$ cat src/rtl/disp_scan_mux.sv
// disp_scan_mux: time-multiplexed scanner for a common-anode multi-digit
// 7-segment display. It steps one digit per REFRESH_DIV clocks and presents
// that digit's nibble and active-low enable.
//
// Loaded values are double-buffered in a shadow register. They move to the
// active register only at the frame boundary, which is the tick that wraps
// to digit 0.
//
// Build macro DISP_LZB_EN enables leading-zero blanking. In that build a
// digit k>=1 is dark when digits k..NDIGITS-1 are all zero.
module disp_scan_mux #(
    parameter int NDIGITS     = 4,
    parameter int REFRESH_DIV = 50000
) (
    input  logic                   clk,
    input  logic                   rst_n,
    input  logic                   load,
    input  logic [4*NDIGITS-1:0]   value,
    input  logic                   blank,
    output logic [3:0]             nibble,
    output logic [NDIGITS-1:0]     an_n,
    output logic [2:0]             digit_idx,
    output logic                   frame_tick,
    output logic                   pending
);
    localparam int              VW         = 4 * NDIGITS;
    localparam int              PW         = (REFRESH_DIV > 1) ? $clog2(REFRESH_DIV) : 1;
    localparam logic [PW-1:0]   PRESC_LAST = PW'(REFRESH_DIV - 1);
    localparam logic [2:0]      IDX_LAST   = 3'(NDIGITS - 1);

    logic [PW-1:0]      presc_q, presc_d;
    logic [2:0]         idx_q, idx_d;
    logic [VW-1:0]      active_q, active_d;
    logic [VW-1:0]      shadow_q, shadow_d;
    logic               pending_q, pending_d;
    logic [3:0]         nibble_q, nibble_d;
    logic [NDIGITS-1:0] an_n_q, an_n_d;
    logic               frame_tick_q, frame_tick_d;
    logic               tick;
    logic               boundary;
    logic [2:0]         idx_next;

    function automatic logic [3:0] pick_nibble(input logic [VW-1:0] v, input logic [2:0] k);
        logic [3:0] n;
        n = 4'd0;
        for (int i = 0; i < NDIGITS; i++) begin
            if (k == 3'(i)) n = v[4*i +: 4];
        end
        return n;
    endfunction

`ifdef DISP_LZB_EN
    // True when slot k (k>=1) and every more significant digit are zero.
    function automatic logic leading_zero(input logic [VW-1:0] v, input logic [2:0] k);
        logic nz;
        nz = 1'b0;
        for (int i = 0; i < NDIGITS; i++) begin
            if (3'(i) >= k) nz = nz | (|v[4*i +: 4]);
        end
        return (k != 3'd0) && !nz;
    endfunction
`endif

    // Next-state: prescaler, scan index, double buffer and registered outputs.
    always_comb begin
        tick         = (presc_q == PRESC_LAST);
        idx_next     = (idx_q == IDX_LAST) ? 3'd0 : idx_q + 3'd1;
        boundary     = tick && (idx_q == IDX_LAST);
        presc_d      = tick ? '0 : presc_q + PW'(1);
        idx_d        = idx_q;
        active_d     = active_q;
        shadow_d     = shadow_q;
        pending_d    = pending_q;
        nibble_d     = nibble_q;
        an_n_d       = an_n_q;
        frame_tick_d = boundary;

        if (load) begin
            shadow_d  = value;
            pending_d = 1'b1;
        end
        // A load coincident with the boundary bypasses the shadow entirely.
        if (boundary) begin
            if (load)           active_d = value;
            else if (pending_q) active_d = shadow_q;
            pending_d = 1'b0;
        end

        // active_d already carries the boundary bypass, so digit 0 shows the new value.
        if (tick) begin
            idx_d    = idx_next;
            nibble_d = pick_nibble(active_d, idx_next);
            an_n_d   = '1;
            if (!blank) begin
                for (int i = 0; i < NDIGITS; i++) begin
                    an_n_d[i] = (idx_next != 3'(i));
                end
`ifdef DISP_LZB_EN
                if (leading_zero(active_d, idx_next)) an_n_d = '1;
`endif
            end
        end
    end

    // State and output registers with asynchronous active-low reset.
    always_ff @(posedge clk or negedge rst_n) begin
        if (!rst_n) begin
            presc_q      <= '0;
            idx_q        <= IDX_LAST;
            active_q     <= '0;
            shadow_q     <= '0;
            pending_q    <= 1'b0;
            nibble_q     <= 4'd0;
            an_n_q       <= '1;
            frame_tick_q <= 1'b0;
        end else begin
            presc_q      <= presc_d;
            idx_q        <= idx_d;
            active_q     <= active_d;
            shadow_q     <= shadow_d;
            pending_q    <= pending_d;
            nibble_q     <= nibble_d;
            an_n_q       <= an_n_d;
            frame_tick_q <= frame_tick_d;
        end
    end

    assign nibble     = nibble_q;
    assign an_n       = an_n_q;
    assign digit_idx  = idx_q;
    assign frame_tick = frame_tick_q;
    assign pending    = pending_q;

endmodule

$ cat config.mk
export PLATFORM = ihp-sg13g2
export DESIGN_NAME = disp_scan_mux
export DESIGN_NICKNAME = d
export VERILOG_FILES = /design/src/rtl/disp_scan_mux.sv
export SDC_FILE = /design/constraint.sdc
export NUM_CORES = 1
export LEC_CHECK = 0
export ABC_AREA = 1
export BUFFER_PORTS_ARGS = -buffer_cell sg13g2_buf_2
export CAP_MARGIN = 40
export CORE_AREA = 20 20 131 106
export CTS_CLUSTER_DIAMETER = 150
export CTS_CLUSTER_SIZE = 5
export DETAILED_ROUTE_END_ITERATION = 12
export DIE_AREA = 0 0 151 126
export GPL_ROUTABILITY_DRIVEN = 0
export PLACE_DENSITY = 0.82
export SYNTH_ARGS = -nofsm -noshare
export SYNTH_HDL_FRONTEND = slang
export SYNTH_SLANG_ARGS = --single-unit
$ cat constraint.sdc
create_clock -name clk -period 1.6 [get_ports clk]
set_clock_uncertainty 0.05 [all_clocks]
set_input_delay 0.16 -clock clk [delete_from_list [all_inputs] [get_ports clk]]
set_output_delay 0.16 -clock clk [all_outputs]
set_load 0.005 [all_outputs]
==> results.cfg, run 1 <==
[detailed_routing]
viasPerCell = 5.76
drt-pass1-iter-count = 4
postRouteAntennaNets = 0
drc = 0
first_iter_violations = 137
routed_wl_um = 9670
vias = 2476
wire_per_inst_um = 22.5

[synthesis]
synth.most_common_cell = nand2_1
yosysTopAreaCellShare_pct = 57.7
syn-cell-area_um2 = 5170
ys_top_cells_by_count = 72 x nand2_1, 61 x dfrbpq_1, 39 x inv_1, 34 x nor2_1, 26 x nand3_1
synth_top_area_cell = dfrbpq_1
yosys_warnings = 1
synth_area_leaders = dfrbpq_1 58%, nand2_1 10%, nor2_1 4.8%
seq_area_frac_synth_pct = 57.7
avgSynthCellArea_um2 = 15.6
synth_ff_type = dfrbpq_1
synth_nets = 352
ys_types = 19
synth_seq_cells = 61
synth_cells = 332

[timing]
final_hold_viol_count = 0
drv_slew = 0
fmax_mhz = 658
finalCritPeriodShare_pct = 95.0
tightest_slew_ps = 421
drv_fanout = 1
max_slew_margin_pct = 83.2
tns_ps = 0
hold_ws_ps = 21.7
min_period_ps = 1520
setup_viol_count_final = 0
setup_slack_ps = 80.6

[cells_and_area]
multiInputGateArea_um2 = 1890
fill_cells = 429
drive_gt1_share_pct = 15.6
fin_util_pct = 69.5
nets = 449
area_delta_synth_final_pct = 23.4
diodes = 0
finish.instance_area_um2 = 6380
ff_latch_area_um2 = 2990

[floorplan]
start_util_pct = 56.4
coreArea_um2 = 9180
dieWidth_um = 151
num_io_pins = 33
die_h_um = 126
fp-row-count = 22
nWellTaps = 0
die-area_um2 = 19000

[power_and_ir_drop]
p_leak_nw = 219
cellPowerDensity_nw_per_um2 = 529
ir_drop_uv = 7760

[job]
cap_violations = 0

[grt]
grt_pass1_vias = 2553
grt_max_degree = 17
grt-ovfl-total = 0
use_metal4_pct = 0.0726
use_metal3_pct = 11.6
metal2_usage_pct = 18.6
antenna_found_initial = 0
grt_pass1_wl_um = 15800
grt_util_all_layers_pct = 7.39
grt-busiest-layer = Metal2

[hold_path]
hold_class = in2reg
min_path_cells = 4

[worst_setup_path]
end_kind = flip-flop
worstPathMaxFanout = 4
rr_worst_depth = 10
reg2reg_slack_ps = 80
start_kind = flip-flop
required_ps = 1770
critical_path_class = reg2reg
arrival_ps = 1690

[clocking]
htreeDepth = 4
numCtsBuffers = 17
cts_tree = built
cts_root_buf = buf_4
insertion_delay_ps = 330
clockBufferDepth = 2
clk_pin_slew_ps = 30
cts_sinks = 61

[run_status]
outcome = finished with violations
violations = max-fanout violations

[place]
place_ws_ps = 64.5
port_buffers = 32
dpl-instance-area_um2 = 5620
hpwlAfterDp_um = 6870
flip-flops by register name, indices dropped and copies added (netlist names):
name and cells:
digit_idx 3, frame_tick 1, pending 1, nibble 4, shadow_q 16, presc_q 16, an_n 4, active_q 16
kinds of logic after synthesis:
| family | count (synthesis) | share of synthesized area [%] |
|---|---|---|
| xor+xnor | 7 | 1.96 |
| flops | 61 | 57.7 |
| compound gates | 47 | 8.24 |
| simple gates | 165 | 26.1 |
| buf+inv | 52 | 5.96 |
report_power, final:
group          internal (mW)  total, mW  switching [mW]
combinational         0.0617      0.133          0.0715
clock                  0.757       1.17           0.414
sequential              2.06       2.07          0.0119
total                   2.88       3.37           0.497
cell type report:
class / count / share of cell area (%)
clock buffer: 17 / 6.14
clock inverter: 3 / 0.256
inverter: 39 / 3.33
multi-input combinational: 219 / 29.6
sequential: 61 / 46.8
timing repair buffer: 91 / 13.8
final timing paths:
path,startpoint,to
max reg2reg,presc_q[1],presc_q[15]
max,presc_q[1],presc_q[15]
max in group asynchronous,rst_n,active_q[15]
min in group asynchronous,rst_n,an_n[0]
min reg2reg,presc_q[0],presc_q[0]
min,blank,an_n[3]
cells in the final DEF, fill, tap and decap left out, types with 6 or more instances in the layout:
cell,n
a21oi_1,23
buf_1,36
buf_2,38
buf_8,16
dfrbpq_1,60
dlygate4sd3_1,17
inv_1,42
nand2_1,72
nand3_1,26
nor2_1,34
nor2b_1,9
nor3_1,7
o21ai_1,24
xnor2_1,6
per-stage QoR:
stage	total power [mW]	cells
3_3_place_gp	2.18	385
2_1_floorplan	2.13	332
3_5_place_dp	2.19	385
4_1_cts	3.38	421
6_report	3.37	430
5_1_grt	3.47	430
critical path: stages, from the launching register on:
cell and delay, ps:
dfrbpq_1 200, nand2_2 80, nor3_2 110, buf_2 110, nand4_1 140, nor3_2 180, nand3_1 150, nor3_2 180
nand2_2 80, nand2_2 40, nor2b_2 90
repair_timing:
action,CTS,global route
setup buffers,0,8
gates resized for setup,0,6
endpoints found under the setup margin,0,7
hold buffers,16,1
hold endpoints to repair,16,5
metal layers:
layer | wire [um] | part of all wire (%)
Metal2 | 5330 | 55
Metal3 | 4200 | 43
Metal4 | 149 | 1.5
Metal5 | 0 | 0
(Power assumes the default switching activity.)
==> run 2, diff against run 1 <==
Settings changed: CORE_AREA 20 20 131 106 to 20 20 137 111, DIE_AREA 0 0 151 126 to 0 0 157 131, PLACE_DENSITY 0.82 to 0.78.
Clock period 1.6 ns to 1.36 ns, I/O delays scaled along.
==> results.cfg, run 2 (same netlist as run 1, synthesis figures left out) <==
[worst_setup_path]
path_common_cell = nand2_1
start_kind = flip-flop
cpLargestDelayFamily = simple AND/OR/NAND/NOR gates
arrival_ps = 1560
required_ps = 1530
critPathBufInv = 3
worst-path-stages = 12
cp-endpoint = nibble[3]
end_kind = flip-flop
crit_path_start = presc_q[3]
critical_path_class = reg2reg
rr_worst_depth = 12
cpPeakStageDelay_ps = 180
reg2reg_slack_ps = -30
r2r_start = presc_q[3]
worstPathMaxFanout = 8
r2r-end = nibble[3]
crit_path_top_delay_cell = dfrbpq_1
cp_cell_sequence = inv_2 -> nor3_2 -> nor2b_1 -> nand4_1 -> buf_4 -> buf_1 -> nand2_1 -> nand2_1 -> nand2_1 -> nand3_1 -> nor2b_2 -> nor2_1

[grt]
antenna_found_initial = 0
grt_util_all_layers_pct = 6.81
grt_pass1_wl_um = 15700
grt_max_degree = 17
grt-ovfl-total = 0
grt_pass1_vias = 2636

[floorplan]
nWellTaps = 0
die_h_um = 131
die-area_um2 = 20600
num_io_pins = 33
dieWidth_um = 157
coreArea_um2 = 10100
fp-row-count = 23
start_util_pct = 51.0

[detailed_routing]
postRouteAntennaNets = 0
routed_wl_um = 9870
drc = 0
drt-pass1-iter-count = 4
vias = 2586
wire_per_inst_um = 20.8
viasPerCell = 5.44
first_iter_violations = 129

[timing]
fmax_mhz = 717
setup_viol_count_final = 2
tightest_slew_ps = 390
drv_slew = 0
drv_fanout = 1
setup_slack_ps = -34.6
finalCritPeriodShare_pct = 103
hold_ws_ps = 112
max_slew_margin_pct = 84.5
min_period_ps = 1390
final_hold_viol_count = 0
grt_setup_unrepaired = yes

[cells_and_area]
area_delta_synth_final_pct = 31.7
drive_gt1_share_pct = 16.8
nets = 482
final_cell_mix = 73 x buf_1, 72 x nand2_1, 58 x dfrbpq_1, 40 x inv_1, 37 x buf_2
diodes = 0
final_common_cell = buf_1
fill_cells = 463
reg.largest.list = active_q (16), presc_q (16), shadow_q (16)
fin_util_pct = 67.2

[place]
port_buffers = 32
place_ws_ps = -20.3
hpwlAfterDp_um = 6980

[hold_path]
min_path_cells = 5
hold_class = in2reg
worstHoldStart = value[4]

[clocking]
numCtsBuffers = 17
cts_tree = built
htreeDepth = 4
insertion_delay_ps = 330
cts_sinks = 61
clockBufferDepth = 2
cts_root_buf = buf_4
clk_pin_slew_ps = 30

[power_and_ir_drop]
p_leak_nw = 263
ir_drop_uv = 8100
cellPowerDensity_nw_per_um2 = 606

[job]
cap_violations = 0

[run_status]
outcome = finished with violations
violations = max-fanout violations, negative setup slack
-- run 2: changes by cell type in the layout (fill, tap and decap cells not counted), moves of 2 or more --
cell,change
buf_1,+37
buf_4,+4
dlygate4sd3_1,+4
nor2_1,-4
nor2_2,+4
dfrbpq_1,-2
dfrbpq_2,+2
inv_1,-2
inv_2,+2
-- run 2: metal layers --
metal | up-vias | GRT usage, % | wire length, um
Metal3 | 57 | 10.8 | 4200
Metal1 | 1385 | - | -
Metal5 | - | 0 | 0
Metal2 | 1144 | 17.0 | 5310
Metal4 | 0 | 0.0219 | 365
-- run 2: worst min path at each step --
stage	to	slack, ps
finish	active_q[4]	110
global route	active_q[4]	110
CTS	active_q[4]	80
detailed placement	an_n[1]	230
global placement	an_n[1]	230
floorplan	active_q[0]	180
-- run 2: worst min-delay path, delay by kind of cell --
family / cells / cell delay [ps]
compound gates: 1 / 60
simple gates: 2 / 140
buf+inv: 2 / 110
-- run 2: repair_timing --
action	4_1_cts	5_1_grt
hold buffers	21	0
gates cloned	0	0
gates resized for setup	4	10
setup endpoints to repair	6	12
hold endpoints to repair	23	0
pin swaps	0	2
setup buffers	5	4
-- run 2: through the flow --
| step | TNS [ps] | total power [mW] | cell area (um^2) | std cells |
|---|---|---|---|---|
| 2_1_floorplan | -373 | 2.51 | 5180 | 332 |
| 3_3_place_gp | 0 | 2.57 | 5880 | 415 |
| 3_5_place_dp | -28.5 | 2.58 | 5880 | 415 |
| 4_1_cts | -20.1 | 4.15 | 6770 | 473 |
| 5_1_grt | -698 | 4.25 | 6810 | 475 |
| 6_report | -41.0 | 4.13 | 6810 | 475 |
-- run 2: area by class of cell --
type	count	area (um^2)	share of cell area, %
flip-flops and latches	61	2990	43.9
multi-input cells	219	1910	28.0
repair buffers	124	1200	17.7
clock buffers	29	479	7.03
inverters	39	216	3.17
clock inverters	3	16.3	0.240
-- run 2: power breakdown --
| group | switching, mW | internal [mW] | total [mW] |
|---|---|---|---|
| registers | 0.0131 | 2.42 | 2.43 |
| clock network | 0.541 | 0.990 | 1.53 |
| logic | 0.0823 | 0.0841 | 0.166 |
| total | 0.636 | 3.49 | 4.13 |
==> run 3, diff against run 2 <==
Settings changed: CELL_PAD_IN_SITES_DETAIL_PLACEMENT from default to 0, CELL_PAD_IN_SITES_GLOBAL_PLACEMENT from default to 2, CORE_AREA 20 20 137 111 to 20 20 164 131, DIE_AREA 0 0 157 131 to 0 0 184 151, SETUP_SLACK_MARGIN from default to 0.15.
==> results.cfg, run 3 (same netlist as run 1, synthesis figures left out) <==
[floorplan]
nWellTaps = 0
die_h_um = 151
die-area_um2 = 27800
fp-row-count = 28
dieWidth_um = 184
coreArea_um2 = 15200
num_io_pins = 33
start_util_pct = 34.1

[cells_and_area]
multiInputGateArea_um2 = 2100
fill_cells = 886
nets = 492
drive_gt1_share_pct = 29.7
ff_latch_area_um2 = 2990
reg.largest.list = active_q (16), presc_q (16), shadow_q (16)
final_cell_mix = 73 x buf_1, 59 x dfrbpq_1, 49 x nand2_2, 46 x buf_2, 38 x inv_1
final_cells = 485
final_common_cell = buf_1
area_delta_synth_final_pct = 45.4
diodes = 0

[detailed_routing]
wire_per_inst_um = 20.7
first_iter_violations = 124
drt-pass1-iter-count = 4
drc = 0
postRouteAntennaNets = 0
vias = 2530
viasPerCell = 5.22
routed_wl_um = 10100

[clocking]
htreeDepth = 4
insertion_delay_ps = 290
clk_pin_slew_ps = 30
cts_root_buf = buf_8
clockBufferDepth = 2
cts_tree = built
cts_sinks = 61
numCtsBuffers = 17

[grt]
antenna_found_initial = 0
grt_pass1_wl_um = 16300
grt_pass1_vias = 2744
grt_util_all_layers_pct = 5.23
grt_max_degree = 17
grt-ovfl-total = 0

[job]
cap_violations = 0

[worst_setup_path]
r2r-end = presc_q[15]
required_ps = 1480
critical_path_class = reg2reg
reg2reg_slack_ps = -70
cpPeakStageDelay_ps = 180
crit_path_start = presc_q[0]
rr_worst_depth = 10
r2r_start = presc_q[0]
cp_cell_sequence = nand2_2 -> nor3_2 -> buf_2 -> nand4_1 -> nor3_2 -> nand3_1 -> nor3_2 -> nand2_2 -> nand2_2 -> nor2b_2
arrival_ps = 1560
critPathBufInv = 1
crit_path_top_delay_cell = dfrbpq_2
start_kind = flip-flop
worstPathMaxFanout = 4
end_kind = flip-flop
cpLargestDelayFamily = simple AND/OR/NAND/NOR gates

[timing]
fmax_mhz = 698
drv_fanout = 1
grt_setup_unrepaired = yes
finalCritPeriodShare_pct = 105
hold_ws_ps = 22.8
drv_slew = 0
final_hold_viol_count = 0
setup_viol_count_final = 6
min_period_ps = 1430
max_slew_margin_pct = 90.1
tightest_slew_ps = 249
setup_slack_ps = -73.1

[place]
place_inst = 420
hpwlAfterDp_um = 7360
port_buffers = 32
place_ws_ps = -45.5

[hold_path]
worstHoldStart = load
hold_class = in2reg
holdPathEnd = shadow_q[2]
min_path_cells = 3

[power_and_ir_drop]
p_leak_nw = 537
ir_drop_uv = 25800
cellPowerDensity_nw_per_um2 = 684

[run_status]
outcome = finished with violations
violations = max-fanout violations, negative setup slack
## run 3: final cells by class
| class | instances | area share [%] |
|---|---|---|
| Inverter | 39 | 2.97 |
| Clock buffer | 29 | 11.1 |
| Multi-Input combinational cell | 219 | 27.9 |
| Timing Repair Buffer | 134 | 18.0 |
| Clock inverter | 3 | 0.217 |
| Sequential cell | 61 | 39.8 |
## run 3: metrics by stage
step | utilization, % | setup TNS (ps) | total power [mW] | instance area, um^2
6_report | 49.5 | -204 | 5.14 | 7520
4_1_cts | 47.2 | -190 | 5.18 | 7180
3_3_place_gp | 38.9 | -33.4 | 2.58 | 5910
3_5_place_dp | 38.9 | -80.9 | 2.58 | 5910
2_1_floorplan | - | -373 | 2.51 | 5180
5_1_grt | 49.5 | -1180 | 5.27 | 7520
## run 3: worst max path at each step
stage | to | slack (ps) | cells past startpoint
CTS | presc_q[15] | -40 | 10
detailed placement | presc_q[15] | -50 | 10
finish | presc_q[15] | -70 | 10
global route | presc_q[15] | -210 | 10
global placement | nibble[3] | -20 | 12
floorplan | presc_q[15] | -110 | 9
## run 3: layer usage
layer	routed length, um	part of all wire, %	track usage [%]	vias up
Metal1	-	-	-	1420
Metal2	5390	54	12.6	1089
Metal3	4560	45	8.78	21
Metal4	101	1.0	0	0
Metal5	0	0	0	-
## run 3: tightest hold or removal path: cells and delay by family
family | cells | cell delay (ps)
buffers and inverters | 1 | 90
and+or+nand+nor | 1 | 70
AOI/OAI and AO/OA | 1 | 30
## run 3: power by group
| part | internal [mW] | switching (mW) |
|---|---|---|
| combinational | 0.0762 | 0.0849 |
| clock | 1.86 | 0.683 |
| sequential | 2.42 | 0.0128 |
## run 3: repair_timing
item / in CTS / in global routing
hold endpoints to repair: 16 / 0
hold buffers: 17 / 0
setup endpoints to repair: 16 / 38
gates resized for setup: 16 / 69
pin swaps: 2 / 22
setup buffers: 10 / 6
